$ cat src/rtl/memory2_stage_if.sv
// Pass structs and the memory1/memory2/writeback/dcache bundle used by memory2_stage.
typedef struct packed {
    logic        valid;
    logic [31:0] pc;
    logic [31:0] inst;
    logic [4:0]  rd;
    logic        is_wr_rd;
    logic        is_wr_rd_pc_plus4;
    logic        is_ld;
    logic        is_st;
    logic        ld_signed;
    logic [1:0]  ld_size;
    logic [31:0] va;
    logic [31:0] pa;
    logic [31:0] ex_mem_out;
} memory1_memory2_pass_t;

typedef struct packed {
    logic        valid;
    logic [31:0] pc;
    logic [31:0] inst;
    logic [4:0]  rd;
    logic        is_wr_rd;
    logic        is_wr_rd_pc_plus4;
    logic [31:0] ex_mem_out;
} memory2_writeback_pass_t;

interface memory2_stage_if;
    logic                    flush_i;
    logic                    stall_i;
    logic                    stall_o;
    memory1_memory2_pass_t   pass_in;
    memory2_writeback_pass_t pass_out;
    logic                    dc_rvalid;
    logic [31:0]             dc_rdata;
    logic                    fwd_valid;
    logic [4:0]              fwd_rd;
    logic [31:0]             fwd_data;

    modport master (
        output flush_i, stall_i, pass_in, dc_rvalid, dc_rdata,
        input  stall_o, pass_out, fwd_valid, fwd_rd, fwd_data
    );

    modport slave (
        input  flush_i, stall_i, pass_in, dc_rvalid, dc_rdata,
        output stall_o, pass_out, fwd_valid, fwd_rd, fwd_data
    );
endinterface

$ cat src/rtl/memory2_stage.sv
// Second memory stage: waits for the dcache load response, aligns/extends it, drains flushed responses.
// Optional bypass port enabled by defining MEM2_FWD_EN; otherwise fwd_* are tied to zero.
module memory2_stage #(
    parameter int DRAIN_CNT_W = 2
) (
    input  logic            clk,
    input  logic            rst_n,
    memory2_stage_if.slave  bus
);
    typedef enum logic [1:0] {S_IDLE, S_WAIT, S_HOLD} state_t;

    localparam logic [DRAIN_CNT_W-1:0] DRAIN_MAX = '1;
    localparam logic [DRAIN_CNT_W-1:0] DRAIN_ONE = DRAIN_CNT_W'(1);

    memory1_memory2_pass_t  pass_q;
    state_t                 state_q;
    logic [DRAIN_CNT_W-1:0] drain_cnt_q;
    logic [DRAIN_CNT_W-1:0] drain_cnt_d;
    logic [31:0]            hold_data_q;

    logic        is_load;
    logic        drain_zero;
    logic        wait_phase;
    logic        hold_phase;
    logic        resp_hit;
    logic        orphan;
    logic        load_open;
    logic        stall;
    logic [31:0] ld_word;
    logic [7:0]  ld_byte;
    logic [15:0] ld_half;
    logic [31:0] ld_result;
    logic [31:0] result;
    logic        unused_fields;

    assign is_load    = pass_q.valid & pass_q.is_ld;
    assign drain_zero = (drain_cnt_q == '0);
    // A load sitting in IDLE with no orphans outstanding is treated exactly like WAIT,
    // so a response in the very first cycle is taken without a bubble.
    assign wait_phase = is_load & (((state_q == S_IDLE) & drain_zero) | (state_q == S_WAIT));
    assign hold_phase = is_load & (state_q == S_HOLD);
    assign resp_hit   = wait_phase & bus.dc_rvalid;
    assign orphan     = bus.dc_rvalid & ~drain_zero;
    // The load's own response is still in flight; a flush now turns it into an orphan.
    assign load_open  = is_load & (state_q != S_HOLD) & ~resp_hit;

    always_comb begin
        stall = bus.stall_i;
        if (is_load) begin
            if (wait_phase) begin
                stall = ~bus.dc_rvalid | bus.stall_i;
            end else if (!hold_phase) begin
                stall = 1'b1;
            end
        end
    end

    always_comb begin
        drain_cnt_d = drain_cnt_q;
        if (orphan) begin
            drain_cnt_d = drain_cnt_d - DRAIN_ONE;
        end
        if (bus.flush_i && load_open) begin
            drain_cnt_d = drain_cnt_d + DRAIN_ONE;
        end
    end

    assign ld_word = hold_phase ? hold_data_q : bus.dc_rdata;
    assign ld_byte = ld_word[{pass_q.va[1:0], 3'b000} +: 8];
    assign ld_half = ld_word[{pass_q.va[1], 4'b0000} +: 16];

    always_comb begin
        case (pass_q.ld_size)
            2'd0:    ld_result = {{24{pass_q.ld_signed & ld_byte[7]}}, ld_byte};
            2'd1:    ld_result = {{16{pass_q.ld_signed & ld_half[15]}}, ld_half};
            default: ld_result = ld_word;
        endcase
    end

    assign result = pass_q.is_ld ? ld_result : pass_q.ex_mem_out;

    always_comb begin
        bus.pass_out                   = '0;
        bus.pass_out.valid             = pass_q.valid & ~stall & ~bus.flush_i;
        bus.pass_out.pc                = pass_q.pc;
        bus.pass_out.inst              = pass_q.inst;
        bus.pass_out.rd                = pass_q.rd;
        bus.pass_out.is_wr_rd          = pass_q.is_wr_rd;
        bus.pass_out.is_wr_rd_pc_plus4 = pass_q.is_wr_rd_pc_plus4;
        bus.pass_out.ex_mem_out        = result;
    end

    assign bus.stall_o = stall;

`ifdef MEM2_FWD_EN
    logic data_ready;
    assign data_ready    = resp_hit | hold_phase;
    assign bus.fwd_valid = pass_q.valid & pass_q.is_wr_rd & ~stall & (~pass_q.is_ld | data_ready);
    assign bus.fwd_rd    = pass_q.rd;
    assign bus.fwd_data  = pass_q.is_wr_rd_pc_plus4 ? (pass_q.pc + 32'd4) : result;
`else
    assign bus.fwd_valid = 1'b0;
    assign bus.fwd_rd    = '0;
    assign bus.fwd_data  = '0;
`endif

    assign unused_fields = ^{pass_q.is_st, pass_q.pa, pass_q.va[31:2]};

    always_ff @(posedge clk or negedge rst_n) begin
        if (!rst_n) begin
            pass_q      <= '0;
            state_q     <= S_IDLE;
            drain_cnt_q <= '0;
            hold_data_q <= '0;
        end else begin
            if (!stall || bus.flush_i) begin
                pass_q       <= bus.pass_in;
                pass_q.valid <= bus.pass_in.valid & ~bus.flush_i;
            end
            drain_cnt_q <= drain_cnt_d;
            if (bus.flush_i) begin
                state_q     <= S_IDLE;
                hold_data_q <= '0;
            end else begin
                case (state_q)
                    S_IDLE, S_WAIT: begin
                        if (!wait_phase) begin
                            state_q <= S_IDLE;
                        end else if (!bus.dc_rvalid) begin
                            state_q <= S_WAIT;
                        end else if (bus.stall_i) begin
                            state_q     <= S_HOLD;
                            hold_data_q <= bus.dc_rdata;
                        end else begin
                            state_q <= S_IDLE;
                        end
                    end
                    S_HOLD:  state_q <= bus.stall_i ? S_HOLD : S_IDLE;
                    default: state_q <= S_IDLE;
                endcase
            end
        end
    end

    a_drain_no_overflow: assert property (@(posedge clk) disable iff (!rst_n)
        !(bus.flush_i && load_open && !orphan && (drain_cnt_q == DRAIN_MAX)));
    a_no_stray_response: assert property (@(posedge clk) disable iff (!rst_n)
        !(bus.dc_rvalid && drain_zero && !wait_phase));
endmodule

$ cat src/flat_wrapper.sv
// flat-port wrapper written by rule: the top's interface ports become plain ports
module memory2_stage_flat 
#(
    parameter int DRAIN_CNT_W = 2
)
  (clk, rst_n, bus_flush_i, bus_stall_i, bus_pass_in, bus_dc_rvalid, bus_dc_rdata, bus_stall_o, bus_pass_out, bus_fwd_valid, bus_fwd_rd, bus_fwd_data);
  memory2_stage_if bus_i ();
  input  logic clk;
  input  logic rst_n;
  input wire logic [$bits(bus_i.flush_i)-1:0] bus_flush_i;
  input wire logic [$bits(bus_i.stall_i)-1:0] bus_stall_i;
  input wire logic [$bits(bus_i.pass_in)-1:0] bus_pass_in;
  input wire logic [$bits(bus_i.dc_rvalid)-1:0] bus_dc_rvalid;
  input wire logic [$bits(bus_i.dc_rdata)-1:0] bus_dc_rdata;
  output wire logic [$bits(bus_i.stall_o)-1:0] bus_stall_o;
  output wire logic [$bits(bus_i.pass_out)-1:0] bus_pass_out;
  output wire logic [$bits(bus_i.fwd_valid)-1:0] bus_fwd_valid;
  output wire logic [$bits(bus_i.fwd_rd)-1:0] bus_fwd_rd;
  output wire logic [$bits(bus_i.fwd_data)-1:0] bus_fwd_data;
  assign bus_i.flush_i = bus_flush_i;
  assign bus_i.stall_i = bus_stall_i;
  assign bus_i.pass_in = bus_pass_in;
  assign bus_i.dc_rvalid = bus_dc_rvalid;
  assign bus_i.dc_rdata = bus_dc_rdata;
  assign bus_stall_o = bus_i.stall_o;
  assign bus_pass_out = bus_i.pass_out;
  assign bus_fwd_valid = bus_i.fwd_valid;
  assign bus_fwd_rd = bus_i.fwd_rd;
  assign bus_fwd_data = bus_i.fwd_data;
  memory2_stage #(.DRAIN_CNT_W(DRAIN_CNT_W)) u_core (.clk(clk), .rst_n(rst_n), .bus(bus_i));
endmodule
$ cat config.mk
export PLATFORM = ihp-sg13g2
export DESIGN_NAME = memory2_stage_flat
export DESIGN_NICKNAME = d
export VERILOG_FILES = /design/src/rtl/memory2_stage_if.sv /design/src/rtl/memory2_stage.sv /design/src/flat_wrapper.sv
export SDC_FILE = /design/constraint.sdc
export NUM_CORES = 1
export LEC_CHECK = 0
export ABC_AREA = 0
export CORE_ASPECT_RATIO = 1.2
export CORE_MARGIN = 35
export CORE_UTILIZATION = 43
export DETAILED_ROUTE_END_ITERATION = 7
export DONT_BUFFER_PORTS = 1
export GPL_TIMING_DRIVEN = 1
export SKIP_CTS_REPAIR_TIMING = 1
export SYNTH_ARGS = -nofsm -noshare
export SYNTH_HDL_FRONTEND = slang
export SYNTH_SLANG_ARGS = --single-unit
$ cat constraint.sdc
create_clock -name clk -period 1.71 [get_ports clk]
set_clock_uncertainty 0.15 [all_clocks]
set_input_delay 0.171 -clock clk [delete_from_list [all_inputs] [get_ports clk]]
set_output_delay 0.171 -clock clk [all_outputs]
set_load 0.01 [all_outputs]
Word level (Yosys, flattened, before mapping)
Index checks and enable logic that the tools add are counted.
{ "totals": {"inputBits": 210, "wordCells": 72, "reg_bits": 146, "output_inout_bits": 143} }
{ "op_classes": {"muxes": 18, "reduce_logical": 12, "n_eq_ne": 4, "n_addsub": 2, "shift": 2, "bitwise": 20} }
{ "op_table": {"columns": ["op", "count"], "rows": [
  ["2-to-1 mux 32 bit", 7],
  ["case mux 32 bit (2 select lines)", 1],
  ["variable part select 32 x 6 -> 16 bit", 1],
  ["variable part select 32 x 6 -> 8 bit", 1],
  ["AND 1 bit", 13],
  ["2-to-1 mux 2 bit", 6],
  ["nonzero test 2 bit", 4],
  ["zero test 2 bit", 3],
  ["NOT 1 bit", 5],
  ["equality test 2 x 1 -> 1 bit, second input constant", 2],
  ["case mux 2 bit (2 select lines)", 1],
  ["AND reduction 4 bit", 1],
  ["2-to-1 mux 1 bit", 3],
  ["adder 2 x 1 -> 2 bit, second input constant", 1],
  ["equality test 2 bit, second input constant", 1],
  ["!= test 2 bit, second input constant", 1],
  ["OR 1 bit", 2],
  ["OR reduction 2 bit", 1],
  ["subtractor 2 x 1 -> 2 bit, second input constant", 1],
  ["logical AND 1 bit", 1],
  ["zero test 1 bit", 1],
  ["logical OR 1 bit", 1]
]} }

Logic depth before layout (Yosys ltp)
{ "logic_depth": {"ltp_word": 9, "mapped_depth": 9, "ltp_nobuf": 5} }

Worst setup path after synthesis
Ideal clock, no wire load.
{ "synth_timing": {"path_kind": "register -> output", "start": "register u_core.pass_q[100] in the netlist's numbering", "end": "output bus_pass_out[3]", "path_stages_with_launch": 9, "required_time_ns": 1.389, "path_slack_ns": 0.254, "arrival_ns": 1.135, "n_path_buf": 3, "path_cell_list": "dfrbpq_1 -> buf_8 -> nand2_1 -> nor2_2 -> buf_2 -> buf_2 -> mux2_1 -> a22oi_1 -> nand3_1"} }
{ "synth_via": {"elab_chain_len": 6, "elab_cells_between_ends": 7, "cone_classes": "shift (2); mux (3); bitwise (2)"} }
{ "synth_rtl": {"columns": ["item", "line", "text"], "rows": [
  ["start, declared", "memory2_stage.sv:15", "memory1_memory2_pass_t pass_q;"],
  ["start signal, assigned", "memory2_stage.sv:117", "pass_q <= bus.pass_in;"],
  ["AND 1 bit", "memory2_stage.sv:36", "assign is_load = pass_q.valid & pass_q.is_ld;"],
  ["AND 1 bit", "memory2_stage.sv:41", "assign hold_phase = is_load & (state_q == S_HOLD);"],
  ["2-to-1 mux 32 bit", "memory2_stage.sv:68", "assign ld_word = hold_phase ? hold_data_q : bus.dc_rdata;"],
  ["variable part select 32 x 6 -> 16 bit or variable part select 32 x 6 -> 8 bit (tied branches)", "memory2_stage.sv:70, memory2_stage.sv:69", null],
  ["case mux 32 bit (2 select lines)", "memory2_stage.sv:73", "case (pass_q.ld_size)"],
  ["2-to-1 mux 32 bit *", "memory2_stage.sv:80", "assign result = pass_q.is_ld ? ld_result : pass_q.ex_mem_out;"],
  ["end, declared", "flat_wrapper.sv:16", "output wire logic [$bits(bus_i.pass_out)-1:0] bus_pass_out;"]
]} }
Every way passes the cells marked *; elsewhere a longest branch is shown, timed or not.

Worst setup path in the final report
{ "layout_timing": {"start": "register u_core.state_q[0]", "end": "output bus_pass_out[25]"} }
{ "layout_via": {"elab_chain_len": 7, "elab_cells_between_ends": 9, "cone_classes": "eq/ne (1); shift (2); mux (3); bitwise (3)"} }
{ "layout_rtl": {"columns": ["item", "line", "text"], "rows": [
  ["start, declared", "memory2_stage.sv:16", "state_t state_q;"],
  ["start signal, assigned", "memory2_stage.sv:138", "S_HOLD: state_q <= bus.stall_i ? S_HOLD : S_IDLE;"],
  ["equality test 2 bit *", "memory2_stage.sv:41", null],
  ["AND 1 bit *", "memory2_stage.sv:41", null],
  ["2-to-1 mux 32 bit *", "memory2_stage.sv:68", null],
  ["variable part select 32 x 6 -> 16 bit or variable part select 32 x 6 -> 8 bit (tied branches)", "memory2_stage.sv:70, memory2_stage.sv:69", null],
  ["AND 1 bit (on tied branches)", "memory2_stage.sv:75, memory2_stage.sv:74", null],
  ["case mux 32 bit (2 select lines) *", "memory2_stage.sv:73", null],
  ["2-to-1 mux 32 bit *", "memory2_stage.sv:80", null]
]} }
Marks and branches as above.

==> impl_metrics.csv <==
group,metric,value,unit
status,status,"complete, but fails checks",
status,violations,"hold timing, fanout limit, setup timing",
sta,setup_violations,33,
power,p_leak,976.5,nW
placement,gp_congestion,0.6217,
clock_tree,clk_pin_slew,0.03,ns
logic_synthesis,synth_top_cell_by_area,"dfrbpq_1",
sta,tightest_slew,0.7294,ns
route,viasPerCell,6.420,
grt,grt_pass1_wl,48590,um
logic_synthesis,syn_area_per_cell,19.10,sq um
clock_tree,numCtsBuffers,49,
sta,hold-worst-slack,-0.08105,ns
logic_synthesis,ys_seq_elements,146,
logic_synthesis,seq_area_frac_synth,52.24,%
logic_synthesis,synth_warnings,1,
clock_tree,clock_path_buffers,3,
floorplanning,io_pins,353,
critical_path,startpoint_type,"register",
critical_path,critPathRequiredTime,1.39,ns
logic_synthesis,synth_flop_cell,"dfrbpq_1",
floorplanning,std_cell_rows,50,
floorplanning,dieWidth,232.9,um
route,vias,5964,
run,drv_cap,0,
placement,portBuffers,0,
grt,grtUsageTotal,7.378,%
logic_synthesis,synthTopCellsByCount,"146 x dfrbpq_1, 141 x mux2_1, 133 x buf_1",
power,total_power,10.18,mW
cells_and_area,diodes,0,
route,ant_nets,0,
floorplanning,tap_cells,0,
placement,dp_hpwl,29750,um
logic_synthesis,synth.distinct_cells,33,
cells_and_area,nets,1127,
sta,report.final.slew_viol_count,0,
sta,tns,-7.286,ns
critical_path,worstPathCellList,"nand2b_1 > nor2_2 > buf_8 > mux4_1 > a22oi_1 > buf_4 > buf_8 > a22oi_1 > buf_2",
logic_synthesis,synth_area_leaders,"dfrbpq_1 52%, mux2_1 19%, buf_1 7.1%, a22oi_1 2.9%, nand2_1 2.8%",
sta,fin_crit_sh,115.7,%
critical_path,cpPeakStageDelay,0.19,ns
sta,drv_fanout,4,
logic_synthesis,synth_area,0.01369,sq mm
route,drt_first_pass_iters,4,
grt,grt_max_degree,147,
cells_and_area,n_fill_cell,1457,
clock_tree,cts_tree,"done",
clock_tree,insertion_delay,0.36,ns
sta,fin_ws,-0.2677,ns
cells_and_area,multi_input_area,0.004844,sq mm
sta,hold_violations,54,
min_path,min_path_type,"in -> async",
critical_path,cp_max_fo,8,
logic_synthesis,yosysMostFrequentCell,"dfrbpq_1",
critical_path,cp-end-kind,"output port",
logic_synthesis,synth_cells,717,
clock_tree,root_buffer,"buf_8",
power,powerDensity,561.5,mW/mm^2
route,drt-total-wl,41870,um
sta,slew_headroom,70.91,%
clock_tree,cts_num_sinks,146,
route,wl_per_cell,45.07,um
floorplanning,floorplan.initialDensity,44.52,%
cells_and_area,seq_area,0.007163,sq mm
sta,fin_crit,1.978,ns
floorplanning,dieArea,0.06183,sq mm
sta,fmax,505.6,MHz
critical_path,crit_arrival,1.66,ns
clock_tree,cts_max_level,5,
floorplanning,die_h,265.5,um
route,route.detailed.drc,0,
grt,grt_pass1_vias,5333,
route,drtIter0Drc,453,
floorplanning,core_area,0.03075,sq mm
sta,rsz0062_at_grt,"yes",
grt,overflow,0,
logic_synthesis,yosysTopAreaCellShare,52.24,%
grt,antenna_found_initial,0,
cells_and_area,drive_above_1_share,15.82,%
critical_path,slowest_stage,"dfrbpq_2",
critical_path,criticalPathCategory,"reg -> out",
cells_and_area,synthToLayoutAreaGrowth,32.43,%
power,irDropWorstVdd,27.91,mV
[registers in the layout (all words and copies together), names as in the netlist]
name and count:
u_core.bus.pass_out 71, u_core.drain_cnt_q 2, u_core.hold_data_q 32, u_core.pass_q 39, u_core.state_q 2
[cells by family (layout without fill, tap and decap cells)]
| family | Yosys count | in the layout | share of synthesized area (%) |
|---|---|---|---|
| flip-flops | 146 | 146 | 52.24 |
| AND/OR/NAND/NOR | 96 | 96 | 5.818 |
| multiplexers | 149 | 149 | 20.91 |
| buffers and inverters | 218 | 393 | 12.84 |
| AO/OA/AOI/OAI | 106 | 106 | 8.022 |
| other | 1 | 38 | 0.05301 |
| XOR/XNOR | 1 | 1 | 0.1060 |
[worst max-delay path, delay by kind of cell (launching register included)]
| kind | cells | cell delay (ns) |
|---|---|---|
| buffers and inverters | 4 | 0.49 |
| and+or+nand+nor | 2 | 0.29 |
| DFF | 1 | 0.19 |
| AOI/OAI and AO/OA | 2 | 0.18 |
| muxes | 1 | 0.15 |
[routing by layer]
metal | up-vias | share of wire [%] | track usage (%) | wire (um)
Metal5 | - | 0.012 | 0 | 5
Metal4 | 2 | 3.1 | 0.1464 | 1302
Metal3 | 160 | 44 | 12.51 | 18490
Metal2 | 2956 | 53 | 17.36 | 22070
Metal1 | 2846 | - | - | -
[worst paths after layout]
check | startpoint | endpoint | slack (ns) | cells past startpoint
worst max-delay path | u_core.state_q[0] | bus_pass_out[25] | -0.27 | 9
worst min register to register | u_core.hold_data_q[17] | u_core.hold_data_q[17] | 0.15 | 2
min in group clk | bus_dc_rvalid | u_core.drain_cnt_q[0] | 0.03 | 5
max in group asynchronous | rst_n | u_core.bus.pass_out[43] | 0.59 | 1
worst min-delay path | rst_n | u_core.pass_q[30] | -0.08 | 1
worst max register to register | u_core.pass_q[172] | u_core.hold_data_q[25] | 0.02 | 7
[cell type report]
type,count,share of cell area (%)
Tie cell,38,1.521
Timing Repair Buffer,264,21.54
Inverter,66,2.001
Sequential cell,146,39.51
Clock inverter,14,0.4203
Multi-Input combinational cell,352,26.72
Clock buffer,49,8.296
[power by group]
part | switching (mW) | internal (mW)
logic | 0.494 | 0.599
registers | 0.183 | 4.86
clock network | 1.25 | 2.80
total | 1.92 | 8.26
[per-stage QoR]
step,std cells,hold WS [ns],area [sq um],util [%],setup WS (ns)
after detailed placement,694,0.08620,13470,43.81,-0.1167
after global routing,929,0.02043,18130,58.96,-0.3729
after CTS,757,-0.3081,15050,48.94,-0.3975
after floorplan,754,0.1166,13960,-,0.2541
after global placement,692,0.08630,13460,43.76,0.06355
final,929,-0.08105,18130,58.96,-0.2677
[cells in the final DEF (no fill, tap or decap), types with 6 or more instances in the layout]
cell type,synthesis,final
a21oi_1,20,17
a221oi_1,11,11
a22oi_1,36,36
buf_1,133,48
buf_16,3,22
buf_2,5,32
buf_4,1,12
buf_8,10,48
dfrbpq_1,146,140
dfrbpq_2,0,6
dlygate4sd3_1,0,151
inv_1,65,78
mux2_1,141,129
mux2_2,0,12
mux4_1,8,8
nand2_1,52,51
nand3_1,9,9
nor2_1,9,9
o21ai_1,36,36
tielo,1,38
Power figures use the tool's default switching activity.
